File: config.mk
export PLATFORM = asap7
export DESIGN_NAME = tt_um_serial_deser
export DESIGN_NICKNAME = d
export VERILOG_FILES = /design/src/rtl/tt_um_serial_deser.sv
export SDC_FILE = /design/constraint.sdc
export NUM_CORES = 1
export LEC_CHECK = 0
export ABC_AREA = 1
export BUFFER_PORTS_ARGS = -buffer_cell BUFx2_ASAP7_75t_R
export CAP_MARGIN = 20
export CORE_MARGIN = 1
export CORE_UTILIZATION = 35
export CORNER = WC
export DETAILED_ROUTE_END_ITERATION = 10
export PLACE_DENSITY = 0.64
export SETUP_SLACK_MARGIN = 2.0
export SLEW_MARGIN = 10
export SYNTH_ARGS = -nofsm -noshare
export SYNTH_HDL_FRONTEND = slang
export SYNTH_SLANG_ARGS = --single-unit
File: constraint.sdc
# times in ps, capacitances in fF
create_clock -name clk -period 625 [get_ports clk]
set_input_delay 31.25 -clock clk [delete_from_list [all_inputs] [get_ports clk]]
set_output_delay 31.25 -clock clk [all_outputs]
set_load 2 [all_outputs]
File: src/rtl/tt_um_serial_deser.sv
// Serial-frame receiver tile: start + DATA_W data bits (+ parity) + stop, valid/ack holding register.
// Optional parity state enabled by defining TT_DESER_PARITY_EN.
module tt_um_serial_deser #(
    parameter int DATA_W      = 8,
    parameter int SYNC_STAGES = 2
) (
    input  logic       clk,
    input  logic       rst_n,
    input  logic       ena,
    input  logic [7:0] ui_in,
    output logic [7:0] uo_out,
    output logic [7:0] uio_out,
    output logic [7:0] uio_oe
);

    typedef enum logic [1:0] {
        ST_IDLE,
        ST_DATA,
        ST_PAR,
        ST_STOP
    } state_t;

    localparam logic [3:0] LAST_BIT = 4'(DATA_W - 1);

    logic [SYNC_STAGES-1:0] s_sync_q;
    logic [SYNC_STAGES-1:0] stb_sync_q;
    logic [SYNC_STAGES-1:0] ack_sync_q;
    logic                   stb_prev_q;
    logic                   ack_prev_q;

    state_t     state_q;
    logic [3:0] count_q;
    logic       dir_q;
    logic [7:0] shift_q;
    logic [7:0] shift_d;
    logic [7:0] holding_q;
    logic       valid_q;
    logic       overrun_q;
    logic       frame_err_q;
    logic       busy_q;
    logic       parity_err;

    logic s_bit;
    logic stb_edge;
    logic ack_edge;
    logic unused_ok;

    assign unused_ok = &{1'b0, ui_in[7:4]};

    // Synchronizers and edge-detect flops keep running while ena=0, so edges seen then are lost.
    always_ff @(posedge clk or negedge rst_n) begin
        if (!rst_n) begin
            s_sync_q   <= '0;
            stb_sync_q <= '0;
            ack_sync_q <= '0;
            stb_prev_q <= 1'b0;
            ack_prev_q <= 1'b0;
        end else begin
            s_sync_q   <= {s_sync_q[SYNC_STAGES-2:0], ui_in[0]};
            stb_sync_q <= {stb_sync_q[SYNC_STAGES-2:0], ui_in[1]};
            ack_sync_q <= {ack_sync_q[SYNC_STAGES-2:0], ui_in[3]};
            stb_prev_q <= stb_sync_q[SYNC_STAGES-1];
            ack_prev_q <= ack_sync_q[SYNC_STAGES-1];
        end
    end

    assign s_bit    = s_sync_q[SYNC_STAGES-1];
    assign stb_edge = stb_sync_q[SYNC_STAGES-1] & ~stb_prev_q;
    assign ack_edge = ack_sync_q[SYNC_STAGES-1] & ~ack_prev_q;

    // Bits above DATA_W-1 stay zero because the register is cleared at each start bit.
    always_comb begin
        shift_d = shift_q;
        if (dir_q) begin
            shift_d = {shift_q[6:0], s_bit};
        end else begin
            shift_d = shift_q >> 1;
            shift_d[DATA_W-1] = s_bit;
        end
    end

`ifdef TT_DESER_PARITY_EN
    logic parity_err_q;
    logic par_bad_q;
    assign parity_err = parity_err_q;
`else
    assign parity_err = 1'b0;
`endif

    always_ff @(posedge clk or negedge rst_n) begin
        if (!rst_n) begin
            state_q     <= ST_IDLE;
            count_q     <= '0;
            dir_q       <= 1'b0;
            shift_q     <= '0;
            holding_q   <= '0;
            valid_q     <= 1'b0;
            overrun_q   <= 1'b0;
            frame_err_q <= 1'b0;
            busy_q      <= 1'b0;
`ifdef TT_DESER_PARITY_EN
            parity_err_q <= 1'b0;
            par_bad_q    <= 1'b0;
`endif
        end else if (ena) begin
            // Ack clears first; a stop bit in the same cycle may then set flags again.
            if (ack_edge) begin
                valid_q     <= 1'b0;
                overrun_q   <= 1'b0;
                frame_err_q <= 1'b0;
`ifdef TT_DESER_PARITY_EN
                parity_err_q <= 1'b0;
`endif
            end
            if (stb_edge) begin
                case (state_q)
                    ST_IDLE: begin
                        if (!s_bit) begin
                            state_q <= ST_DATA;
                            count_q <= '0;
                            dir_q   <= ui_in[2];
                            shift_q <= '0;
                            busy_q  <= 1'b1;
`ifdef TT_DESER_PARITY_EN
                            par_bad_q <= 1'b0;
`endif
                        end
                    end
                    ST_DATA: begin
                        shift_q <= shift_d;
                        count_q <= count_q + 4'd1;
                        if (count_q == LAST_BIT) begin
`ifdef TT_DESER_PARITY_EN
                            state_q <= ST_PAR;
`else
                            state_q <= ST_STOP;
`endif
                        end
                    end
`ifdef TT_DESER_PARITY_EN
                    ST_PAR: begin
                        if (^{shift_q, s_bit}) begin
                            parity_err_q <= 1'b1;
                            par_bad_q    <= 1'b1;
                        end
                        state_q <= ST_STOP;
                    end
`endif
                    ST_STOP: begin
                        state_q <= ST_IDLE;
                        busy_q  <= 1'b0;
                        if (!s_bit) begin
                            frame_err_q <= 1'b1;
`ifdef TT_DESER_PARITY_EN
                        end else if (par_bad_q) begin
                            holding_q <= holding_q;
`endif
                        end else if (valid_q && !ack_edge) begin
                            overrun_q <= 1'b1;
                        end else begin
                            holding_q <= shift_q;
                            valid_q   <= 1'b1;
                        end
                    end
                    default: begin
                        state_q <= ST_IDLE;
                        busy_q  <= 1'b0;
                    end
                endcase
            end
        end
    end

    assign uo_out  = holding_q;
    assign uio_out = {3'b000, parity_err, busy_q, frame_err_q, overrun_q, valid_q};
    assign uio_oe  = 8'hFF;

endmodule

==> results of run 1 <==
[per-stage QoR]
step / util, % / setup WS, ps
3_5_place_dp: 40.06 / 240.2
6_report: 41.94 / 237.9
5_1_grt: 41.94 / 219.2
4_1_cts: 41.85 / 233.7
2_1_floorplan: - / 293.1
3_3_place_gp: 40.06 / 239.5
[metal layers]
metal / track usage [%] / up-vias / part of all wire (%)
M2: 9.015 / 911 / 40
M7: 0 / - / 0
M6: 0 / 0 / 0
M5: 1.425 / 0 / 3.7
M4: 2.057 / 18 / 7.7
M3: 8.793 / 52 / 49
M1: - / 675 / -
[sequential cells by signal, indices dropped and copies added (netlist names)]
signal / cells
stb_prev_q: 1
dir_q: 1
ack_sync_q: 2
busy_q: 1
uo_out: 8
shift_q: 8
frame_err_q: 1
overrun_q: 1
s_sync_q: 2
stb_sync_q: 2
count_q: 4
ack_prev_q: 1
valid_q: 1
state_q: 2
[layout by cell type (no fill, tap or decap)]
master / instances
NAND3x2_ASAP7_75t_R: 2
NAND2x2_ASAP7_75t_R: 2
INVx4_ASAP7_75t_R: 1
INVx2_ASAP7_75t_R: 1
INVx3_ASAP7_75t_R: 2
OR3x1_ASAP7_75t_R: 2
NAND3x1_ASAP7_75t_R: 9
NAND2x1_ASAP7_75t_R: 27
TIELOx1_ASAP7_75t_R: 4
OA21x2_ASAP7_75t_R: 1
NOR2x1_ASAP7_75t_R: 18
AOI21x1_ASAP7_75t_R: 5
AND3x1_ASAP7_75t_R: 1
TIEHIx1_ASAP7_75t_R: 43
OAI21x1_ASAP7_75t_R: 23
NOR3x2_ASAP7_75t_R: 1
NOR2x2_ASAP7_75t_R: 5
INVx1_ASAP7_75t_R: 32
AO22x2_ASAP7_75t_R: 1
DFFASRHQNx1_ASAP7_75t_R: 35
BUFx10_ASAP7_75t_R: 1
BUFx2_ASAP7_75t_R: 36
INVx5_ASAP7_75t_R: 1
AO21x2_ASAP7_75t_R: 1
AO21x1_ASAP7_75t_R: 10
[worst max path at each step]
stage	start	endpoint	slack, ps	depth (start not counted)
final	state_q[1]	count_q[3]	238	6
after global routing	state_q[1]	count_q[3]	219	6
after CTS	state_q[1]	count_q[3]	234	6
after detailed placement	state_q[1]	count_q[1]	240	5
after global placement	state_q[1]	count_q[1]	239	5
after floorplan	state_q[0]	count_q[3]	293	5
[cell type report]
type | instances | area (sq um)
tie | 47 | 2.056
multi-input combinational | 108 | 12.03
sequential | 35 | 13.27
tap | 66 | 1.925
fill | 435 | 46.93
clock buffer | 8 | 0.7144
inverter | 37 | 1.793
timing repair buffer | 29 | 2.114
[tightest hold or removal path, stage by stage]
cell and delay (ps):
BUFx2_ASAP7_75t_R 23, BUFx2_ASAP7_75t_R 27, NOR2x1_ASAP7_75t_R 16, AOI21x1_ASAP7_75t_R 12
[timing repair]
item	4_1_cts	5_1_grt
endpoints found under the hold margin	32	1
hold buffers	10	1
endpoints found under the setup margin	0	0
[logic make-up (layout without fill, tap and decap cells)]
kind of cell           count (synthesis)  in the layout  share of synthesized area, %
and+or+nand+nor                       67             67                         25.81
other                                  2             47                        0.2996
buffers and inverters                 58             74                         13.08
AOI/OAI and AO/OA                     41             41                         15.38
DFF                                   35             35                         45.43
[power groups by stage]
stage               sequential, mW  clock [mW]  combinational, mW
finish                      0.0718      0.0305             0.0497
global route                0.0729      0.0328             0.0531
CTS                         0.0720      0.0314             0.0502
detailed placement          0.0734           0             0.0491
global placement            0.0731           0             0.0488
floorplan                   0.0685           0             0.0496
==> results by group, run 1 <==
Run status
  – Status: completed

Synthesis
  – Leading cell type by number of instances after synthesis: DFFASRHQNx1_ASAP7_75t_R
  – Average cell area after synthesis: approximately 0.14 sq um
  – Warnings, synthesis: 1
  – Share of the synthesized area in the top cell type: 45.43%
  – Cell count after synthesis: just over 200
  – Cell taking the most area after synthesis: DFFASRHQNx1_ASAP7_75t_R
  – Most common library cells after synthesis: DFFASRHQNx1_ASAP7_75t_R (35), INVx1_ASAP7_75t_R (32), NAND2x1_ASAP7_75t_R (27), OAI21x1_ASAP7_75t_R (23), NOR2x1_ASAP7_75t_R (18)
  – Share of the yosys chip area belonging to registers: between 40 and 50%
  – Fraction of registers with async set/reset: between 90% and 100%
  – Top post-synthesis cells by area: DFFASRHQNx1_ASAP7_75t_R (45%), OAI21x1_ASAP7_75t_R (9.2%), NAND2x1_ASAP7_75t_R (8.1%)
  – Cell area after synthesis: 29.20 sq um
  – Main flop type after synthesis: DFFASRHQNx1_ASAP7_75t_R
  – Post-synthesis register bit count: 35
  – Library cells used by synthesis: 27

Timing
  – Total Neg Setup Slack: 0 ps
  – Final slew viol count: 0
  – Worst slew margin: 26.66%
  – Final number of setup-violating endpoints: 0
  – Minimum hold slack: between 6 and 7 ps
  – Ratio of final minimum period to clock period: 61.93%
  – Slew of the pin with the lowest slew margin: between 200 and 250 ps
  – Setup skew after layout: just over 9 ps
  – Setup repair after global routing missed its margin: false
  – Final Hold Violating Endpoints: 0
  – Time the final worst path needs with I/O delays and setup: 387.1 ps
  – Highest achievable clock rate: 2584 MHz

Critical path
  – Req. time, crit path: around 670 ps
  – Worst Reg2Reg Path Length in Cells: 6
  – Register-to-Register Setup Slack: around 240 ps
  – Data arrival time at the worst-slack endpoint: approximately 430 ps
  – Cell with the biggest individual delay on the critical path: DFFASRHQNx1_ASAP7_75t_R
  – Sort of element at the end of the critical path: flop
  – Maximum fanout encountered on the critical timing path: 10
  – Slowest cell delay on critical path: 155 ps
  – Number of buffers and inverters on the critical path: 2
  – Capture point of the worst reg-to-reg path: count_q[3]
  – Cell Chain, Critical Path: INVx5 -> NOR2x2 -> INVx3 -> NOR2x2 -> OAI21x1 -> OAI21x1
  – Launching point of the worst reg2reg path: state_q[1]
  – Startpoint type of the worst setup path: flop
  – Worst path top cell family by delay: flip-flops
  – Critical path class: flop to flop

Power
  – PD cells: 4483 nW/um^2
  – Net switching power of the design: 60.59 uW
  – Design internal power: 91.07 uW
  – Net Sw Frac: 39.87%
  – Portion of total power attributed to combinational logic: approximately a third
  – Static leakage power: slightly below 300 nW
  – Part of the power in registers: roughly 47%
  – Clock share of power: 20.0%
  – IR drop worst, VDD: about 1.0 mV
  – Post-layout power: 152.0 uW

GRT
  – Residual overflow from global routing: 0
  – Maximum number of pins on one net before global-route repair: 36
  – First-pass GRT wire length: roughly 700 microns
  – Vias in the first global route: 1626
  – Global router's overall resource usage: under 10%

Clock network
  – CTS clk-pin slew, worst paths: approximately 49 ps
  – Cts bufs inserted: 5
  – Clock tree from TritonCTS: built
  – H-tree levels: 2
  – CTS Root Buffer Type: BUFx2_ASAP7_75t_R
  – Clock latency on the worst-skew pair: around 77 ps
  – Longest Clk Path Bufs: 2
  – Total of cells resized after clock tree synthesis: 0
  – Sink Count: 35
  – Setup fix buffers added after clock tree synthesis: 0

Finish
  – Final Instance Area: around 34 sq um
  – Synthesis-to-layout area growth: 16.07%
  – Number of nets in the layout: 274
  – Number of non-filler instances in the completed layout: 330
  – Fraction of layout instances using a drive strength above 1: 20.83%
  – Number of antenna cells inserted: 0

Drt
  – Number of vias in the routed layout: 1656
  – M2 Wirelength: ~160 microns
  – Routed length on M3: roughly 200 microns
  – Detailed-router iteration count before antenna repair: 3
  – Average detailed-routed wire length per instance: between 1 and 1.5 microns
  – Total wirelength of the detailed-routed design: around 400 microns
  – DRC Markers: 0
  – Via density per instance: around 5
  – Sum of M4 wire segment lengths after detailed routing: slightly above 30 microns
  – Post-detailed-route count of antenna-violating nets: 0
  – Number of design-rule violations left by the first detailed-router iteration: 35

Hold path
  – Startpoint of the tightest hold check path: ui_in[2]
  – Worst min-delay path endpoint: dir_q
  – Number of cells on the worst hold path: 4
  – Min-Delay Path Class: input pin to flop

Die
  – Placement Rows: 33
  – Overall die height: about 11 microns
  – Top Ports: 35
  – Initial cell density of the core: 36.13%
  – DIE WIDTH: around 11 microns
  – Full die area: roughly 120 sq um
  – CORE AREA: approximately 81 sq um

Placed design
  – Cell Count Post-Placement: 311
  – Total half-perimeter wirelength after legalization and detailed placement: between 300 and 400 microns
  – IO buf count: 18
  – Global placer's final weighted congestion: 0.5060
  – Total cell area at the placement stage: 32.38 sq um

Job
  – Max-cap check violation count: 0
Power figures use the tool's default switching activity.
==> run 2: changes to the inputs <==
PLACE_DENSITY = 0.66   (was 0.64)
clock period = 320 ps   (was 625 ps; I/O delays follow)
==> run 2 against run 1 <==
  * The flow now finishes with violations (hold timing, setup timing)
  * Die area stayed put
  * Clock power is 95% higher
  * Worst setup slack worse by 240 ps
  * Fmax is 19% higher
  * Sequential cell count stayed put
  * Clock skew is 1.8 ps lower
  * Wire length is 8.4% higher
  * First-iteration DRC count is 40% lower
  * Utilization is 3.0 points higher
  * Cell area is 7.2% higher
  * Via count is 7.6% higher
  * Combinational power is 140% higher
  * Critical endpoint unchanged
  * Largest power group unchanged
==> results by group, run 2 (synthesized netlist as in run 1, its figures left out) <==
Run status
  – Status: finished with violations
  – Violations in the final reports: hold timing, setup timing

Finish
  – Final Instance Area: 36.35 sq um (+7.2%)
  – Most common cell after layout, fill and taps aside: BUFx2_ASAP7_75t_R
  – Sequential cell area: 13.27 sq um (unchanged)
  – Most used cells in the layout excluding fill and tap cells: BUFx2_ASAP7_75t_R (50), TIEHIx1_ASAP7_75t_R (43), DFFASRHQNx1_ASAP7_75t_R (35)
  – Synthesis-to-layout area growth: 24.46%
  – Fraction of layout instances using a drive strength above 1: 28.37% (+7.5 points)
  – Area of the multi-input gates: 12.29 sq um (+2.2%)
  – Number of nets in the layout: 299 (+9.1%)
  – Number of non-filler instances in the completed layout: 355 (+7.6%)
  – Number of antenna cells inserted: 0 (unchanged)
  – Fill cells: 432 (-0.69%)

Clock network
  – Clock tree from TritonCTS: built
  – Sink Count: 35 (unchanged)
  – H-tree levels: 2 (unchanged)
  – Longest Clk Path Bufs: 2 (unchanged)
  – CTS Root Buffer Type: BUFx2_ASAP7_75t_R
  – Cts bufs inserted: 5 (unchanged)
  – CTS clk-pin slew, worst paths: 49 ps (about the same)
  – Clock latency on the worst-skew pair: 77 ps (about the same)

GRT
  – Maximum number of pins on one net before global-route repair: 36 (unchanged)
  – Residual overflow from global routing: 0 (unchanged)
  – First-pass GRT wire length: 763 microns (+8.4%)
  – Global router's overall resource usage: 4.709% (+0.35 points)
  – Vias in the first global route: 1776 (+9.2%)

Critical path
  – Cell with the biggest individual delay on the critical path: DFFASRHQNx1_ASAP7_75t_R
  – Slowest cell delay on critical path: 118 ps (-37 ps)
  – Cell mode on critical path: OAI21x1_ASAP7_75t_R
  – Cell Chain, Critical Path: INVx4 -> NAND3x2 -> BUFx3 -> NOR2x2 -> OAI21x1 -> OAI21x1
  – Sort of element at the end of the critical path: flop
  – Data arrival time at the worst-slack endpoint: 370 ps (-59 ps)
  – Startpoint type of the worst setup path: flop
  – Critical path class: flop to flop
  – Maximum fanout encountered on the critical timing path: 5 (-5)
  – Req. time, crit path: 364 ps (-303 ps)

Timing
  – Final Hold Violating Endpoints: 5 (+5)
  – Final number of setup-violating endpoints: 9 (+9)
  – Ratio of final minimum period to clock period: 101.9% (+40 points)
  – Setup repair after global routing missed its margin: true
  – Slew of the pin with the lowest slew margin: 230.8 ps (-3.854 ps)
  – Final slew viol count: 0 (unchanged)
  – Setup skew after layout: 7.450 ps (-1.820 ps)
  – Time the final worst path needs with I/O delays and setup: 326.1 ps (-60.99 ps)
  – Min setup slack post-route: -6.066 ps (-244.0 ps)
  – Minimum hold slack: -1.428 ps (-7.843 ps)
  – Highest achievable clock rate: 3067 MHz (+19%)
  – Worst slew margin: 27.86% (+1.2 points)

Placed design
  – Total half-perimeter wirelength after legalization and detailed placement: 322.1 microns (+3.7%)
  – Cell Count Post-Placement: 324 (+4.2%)
  – IO buf count: 18 (unchanged)
  – Global placer's final weighted congestion: 0.5065 (about the same)
  – Total cell area at the placement stage: 33.69 sq um (+4.1%)

Hold path
  – Min-Delay Path Class: input pin to asynchronous set/reset pin

Drt
  – Number of vias in the routed layout: 1782 (+7.6%)
  – Total wirelength of the detailed-routed design: 438 microns (+8.4%)
  – Average detailed-routed wire length per instance: 1.234 microns (+0.78%)
  – DRC Markers: 0 (unchanged)
  – Number of design-rule violations left by the first detailed-router iteration: 21 (-40%)
  – Detailed-router iteration count before antenna repair: 2 (-1)
  – Via density per instance: 5.020 (about the same)
  – Post-detailed-route count of antenna-violating nets: 0 (unchanged)

Die
  – DIE WIDTH: 11.13 microns (unchanged)
  – Full die area: 124.0 sq um (unchanged)
  – Initial cell density of the core: 36.13% (unchanged)
  – Placement Rows: 33 (unchanged)
  – Overall die height: 11.13 microns (unchanged)
  – Top Ports: 35 (unchanged)
  – CORE AREA: 80.83 sq um (unchanged)

Power
  – IR drop worst, VDD: 2.052 mV (+99%)
  – Post-layout power: 309.6 uW (+100%)
  – PD cells: 8518 nW/um^2 (+90%)
  – Static leakage power: 342.9 nW (+18%)

Job
  – Max-cap check violation count: 0 (unchanged)
run 2: cell types whose count changed in the layout (fill, tap and decap cells not counted):
| cell | delta |
|---|---|
| BUFx2_ASAP7_75t_R | +14 |
| BUFx3_ASAP7_75t_R | +5 |
| BUFx6f_ASAP7_75t_R | +5 |
| NAND2x1_ASAP7_75t_R | -1 |
| NAND2x2_ASAP7_75t_R | +1 |
| NOR2x1_ASAP7_75t_R | -1 |
| NOR2x2_ASAP7_75t_R | +2 |
run 2: report_power, final:
group	internal, mW	switching [mW]	total [mW]
registers	0.110	0.0207	0.131
logic	0.0494	0.0697	0.119
clock network	0.0274	0.0320	0.0595
total	0.187	0.122	0.310
run 2: worst max-delay path: cells and delay by family (launching register included):
family / cells / cell delay (ps)
AO/OA/AOI/OAI: 2 / 41
flip-flops: 1 / 118
buffers and inverters: 2 / 69
AND/OR/NAND/NOR: 2 / 63
run 2: worst paths after layout:
kind	from	to	slack, ps	depth (start not counted)
hold reg to reg	ack_sync_q[0]	ack_sync_q[1]	63	1
setup / recovery	stb_sync_q[1]	count_q[3]	-6	6
setup reg to reg	stb_sync_q[1]	count_q[3]	-6	6
max in group asynchronous	rst_n	shift_q[0]	266	2
hold / removal	rst_n	count_q[1]	-1	2
min in group clk	ena	uo_out[2]	4	4
run 2: area by class of cell:
| cell class | count | area share (%) |
|---|---|---|
| clock buffer | 8 | 1.966 |
| inverter | 37 | 4.934 |
| multi-input combinational | 109 | 33.81 |
| sequential | 35 | 36.50 |
| tap | 66 | 5.295 |
| tie | 47 | 5.656 |
| timing repair buffer | 53 | 11.83 |
run 2: metal layers:
| metal | GRT usage (%) | part of all wire, % | up-vias | routed length, microns |
|---|---|---|---|---|
| M6 | 0 | 0 | 0 | 0 |
| M5 | 1.526 | 3.4 | 0 | 15 |
| M1 | - | - | 726 | - |
| M4 | 1.927 | 7.5 | 24 | 33 |
| M7 | 0 | 0 | - | 0 |
| M2 | 10.22 | 39 | 966 | 169 |
| M3 | 9.344 | 50 | 66 | 219 |
run 2: metrics by stage:
stage / worst slack [ps] / TNS (ps) / hold WS, ps / utilization, %
floorplan: -2.953 / -25.34 / -12.25 / -
global placement: -1.013 / -2.685 / 22.76 / 41.68
detailed placement: -4.288 / -21.97 / 22.92 / 41.68
CTS: -4.938 / -17.30 / 1.502 / 44.26
global route: -18.65 / -260.8 / 3.249 / 44.97
finish: -6.066 / -21.51 / -1.428 / 44.97
run 2: repair_timing:
| item | CTS | global route |
|---|---|---|
| endpoints found under the setup margin | 21 | 26 |
| gates resized for setup | 0 | 1 |
| pin swaps | 15 | 13 |
| hold buffers | 12 | 0 |
| setup buffers | 5 | 5 |
| hold endpoints to repair | 39 | 0 |
| cloned | 1 | 0 |
==> run 3: changes to the inputs <==
CTS_BUF_LIST = BUFx4_ASAP7_75t_R   (was default)
==> run 3 against run 2 <==
  * Sequential share of layout area increased by 0.18 points
  * Utilization decreased by 0.22 points
  * Combinational power about the same
  * Largest cell class unchanged
  * Largest power group unchanged
  * The flow finishes with violations (setup timing)
  * First-iteration DRC count increased by 19%
==> results by group, run 3 (synthesized netlist as in run 1, its figures left out) <==
Run status
  – Status: finished with violations
  – Violations in the final reports: setup timing

GRT
  – Residual overflow from global routing: 0 (unchanged)
  – Vias in the first global route: 1764 (-0.68%)
  – Global router's overall resource usage: 4.582% (-0.13 points)
  – Maximum number of pins on one net before global-route repair: 36 (unchanged)
  – First-pass GRT wire length: 744 microns (-2.5%)

Placed design
  – Total cell area at the placement stage: 33.69 sq um (unchanged)
  – IO buf count: 18 (unchanged)
  – Global placer's final weighted congestion: 0.5065 (unchanged)
  – Total half-perimeter wirelength after legalization and detailed placement: 322.1 microns (unchanged)
  – Cell Count Post-Placement: 324 (unchanged)

Clock network
  – CTS clk-pin slew, worst paths: 32 ps (-17 ps)
  – H-tree levels: 2 (unchanged)
  – Cts bufs inserted: 5 (unchanged)
  – Total of cells resized after clock tree synthesis: 0 (unchanged)
  – Clock tree from TritonCTS: built
  – Clock latency on the worst-skew pair: 78 ps (about the same)
  – Longest Clk Path Bufs: 2 (unchanged)
  – Sink Count: 35 (unchanged)
  – CTS Root Buffer Type: BUFx4_ASAP7_75t_R

Power
  – Static leakage power: 343.1 nW (about the same)
  – Post-layout power: 312.3 uW (+0.86%)
  – IR drop worst, VDD: 2.152 mV (+4.9%)
  – PD cells: 8633 nW/um^2 (+1.3%)

Drt
  – Total wirelength of the detailed-routed design: 431 microns (-1.6%)
  – Detailed-router iteration count before antenna repair: 3 (+1)
  – DRC Markers: 0 (unchanged)
  – M2 Wirelength: 167 microns (-1.2%)
  – Routed length on M3: 218 microns (-0.46%)
  – Average detailed-routed wire length per instance: 1.218 microns (-1.3%)
  – Number of vias in the routed layout: 1781 (-0.056%)
  – Via density per instance: 5.031 (+0.23%)
  – Post-detailed-route count of antenna-violating nets: 0 (unchanged)
  – Sum of M4 wire segment lengths after detailed routing: 28 microns (-15%)
  – Number of design-rule violations left by the first detailed-router iteration: 25 (+19%)

Timing
  – Setup repair after global routing missed its margin: true
  – Worst slew margin: 27.91% (+0.043 points)
  – Time the final worst path needs with I/O delays and setup: 320.0 ps (-6.051 ps)
  – Highest achievable clock rate: 3125 MHz (+1.9%)
  – Final number of setup-violating endpoints: 1 (-8)
  – Ratio of final minimum period to clock period: 100.0% (-1.9 points)
  – Setup skew after layout: 4.924 ps (-2.525 ps)
  – Final slew viol count: 0 (unchanged)
  – Slew of the pin with the lowest slew margin: 230.7 ps (-0.1375 ps)
  – Final Hold Violating Endpoints: 0 (-5)
  – Min setup slack post-route: -0.01449 ps (+6.051 ps)
  – Total Neg Setup Slack: -0.01449 ps (+21.50 ps)
  – Minimum hold slack: 2.598 ps (+4.025 ps)

Finish
  – Number of antenna cells inserted: 0 (unchanged)
  – Fill cells: 430 (-0.46%)
  – Most common cell after layout, fill and taps aside: BUFx2_ASAP7_75t_R
  – Number of nets in the layout: 298 (-0.33%)
  – Most used cells in the layout excluding fill and tap cells: BUFx2_ASAP7_75t_R (45), TIEHIx1_ASAP7_75t_R (43), DFFASRHQNx1_ASAP7_75t_R (35)
  – Fraction of layout instances using a drive strength above 1: 28.13% (-0.25 points)
  – Synthesis-to-layout area growth: 23.86%
  – Number of non-filler instances in the completed layout: 354 (-0.28%)
  – Final Instance Area: 36.17 sq um (-0.48%)

Die
  – DIE WIDTH: 11.13 microns (unchanged)
  – CORE AREA: 80.83 sq um (unchanged)
  – Initial cell density of the core: 36.13% (unchanged)
  – Overall die height: 11.13 microns (unchanged)
  – Full die area: 124.0 sq um (unchanged)
  – Placement Rows: 33 (unchanged)
  – Top Ports: 35 (unchanged)

Critical path
  – Startpoint type of the worst setup path: flop
  – Number of buffers and inverters on the critical path: 1 (-1)
  – Slowest cell delay on critical path: 124 ps (+6 ps)
  – Cell with the biggest individual delay on the critical path: DFFASRHQNx1_ASAP7_75t_R
  – Data arrival time at the worst-slack endpoint: 366 ps (-4 ps)
  – Req. time, crit path: 366 ps (+2 ps)
  – Critical path class: flop to flop
  – Sort of element at the end of the critical path: flop
  – Worst path top cell family by delay: flip-flops
  – Maximum fanout encountered on the critical timing path: 9 (+4)
  – Cell Chain, Critical Path: NAND3x2 -> NOR3x2 -> BUFx6f -> OAI21x1

Hold path
  – Min-Delay Path Class: input pin to asynchronous set/reset pin

Job
  – Max-cap check violation count: 0 (unchanged)
run 3: cell count changes in the layout (fill, tap and decap cells not counted), sizes merged:
cell  previous run  this run
NOR2            24        23
BUF             61        60
INV             37        38
run 3: metrics by stage:
| step | util [%] | worst slack, ps |
|---|---|---|
| floorplan | - | -2.953 |
| global placement | 41.68 | -1.013 |
| detailed placement | 41.68 | -4.288 |
| CTS | 44.10 | -0.5029 |
| global route | 44.75 | -13.18 |
| finish | 44.75 | -0.01449 |
run 3: final timing paths:
path | from | endpoint | slack, ps | cells past startpoint
min reg2reg | ack_sync_q[0] | ack_sync_q[1] | 65 | 1
max in group asynchronous | rst_n | shift_q[0] | 268 | 2
min in group clk | ena | uo_out[2] | 8 | 4
min | rst_n | count_q[1] | 3 | 2
max reg2reg | stb_prev_q | shift_q[6] | -0.01 | 4
max | stb_prev_q | shift_q[6] | -0.01 | 4
run 3: final cells by class:
type	count	area, sq um	area share [%]
clock buffers	7	0.7144	1.975
multi-input cells	108	12.15	33.58
repair buffers	53	4.214	11.65
clock inverters	1	0.05832	0.1612
tie cells	47	2.056	5.683
flip-flops and latches	35	13.27	36.68
well taps	66	1.925	5.320
inverters	37	1.793	4.958
run 3: power breakdown:
part / switching, mW / internal (mW)
clock network: 0.0321 / 0.0313
logic: 0.0685 / 0.0489
registers: 0.0207 / 0.110
total: 0.121 / 0.191
run 3: timing repair:
action / 4_1_cts / 5_1_grt
hold buffers: 12 / 0
hold endpoints to repair: 39 / 0
setup endpoints to repair: 14 / 23
pin swaps: 8 / 5
cloned: 0 / 0
setup buffers: 4 / 6
run 3: layer usage:
metal | part of all wire, % | global-route usage [%] | vias up
M1 | - | - | 723
M2 | 39 | 9.973 | 967
M3 | 51 | 9.068 | 66
M4 | 6.5 | 1.633 | 25
M5 | 3.7 | 1.730 | 0
M6 | 0 | 0 | 0
M7 | 0 | 0 | -
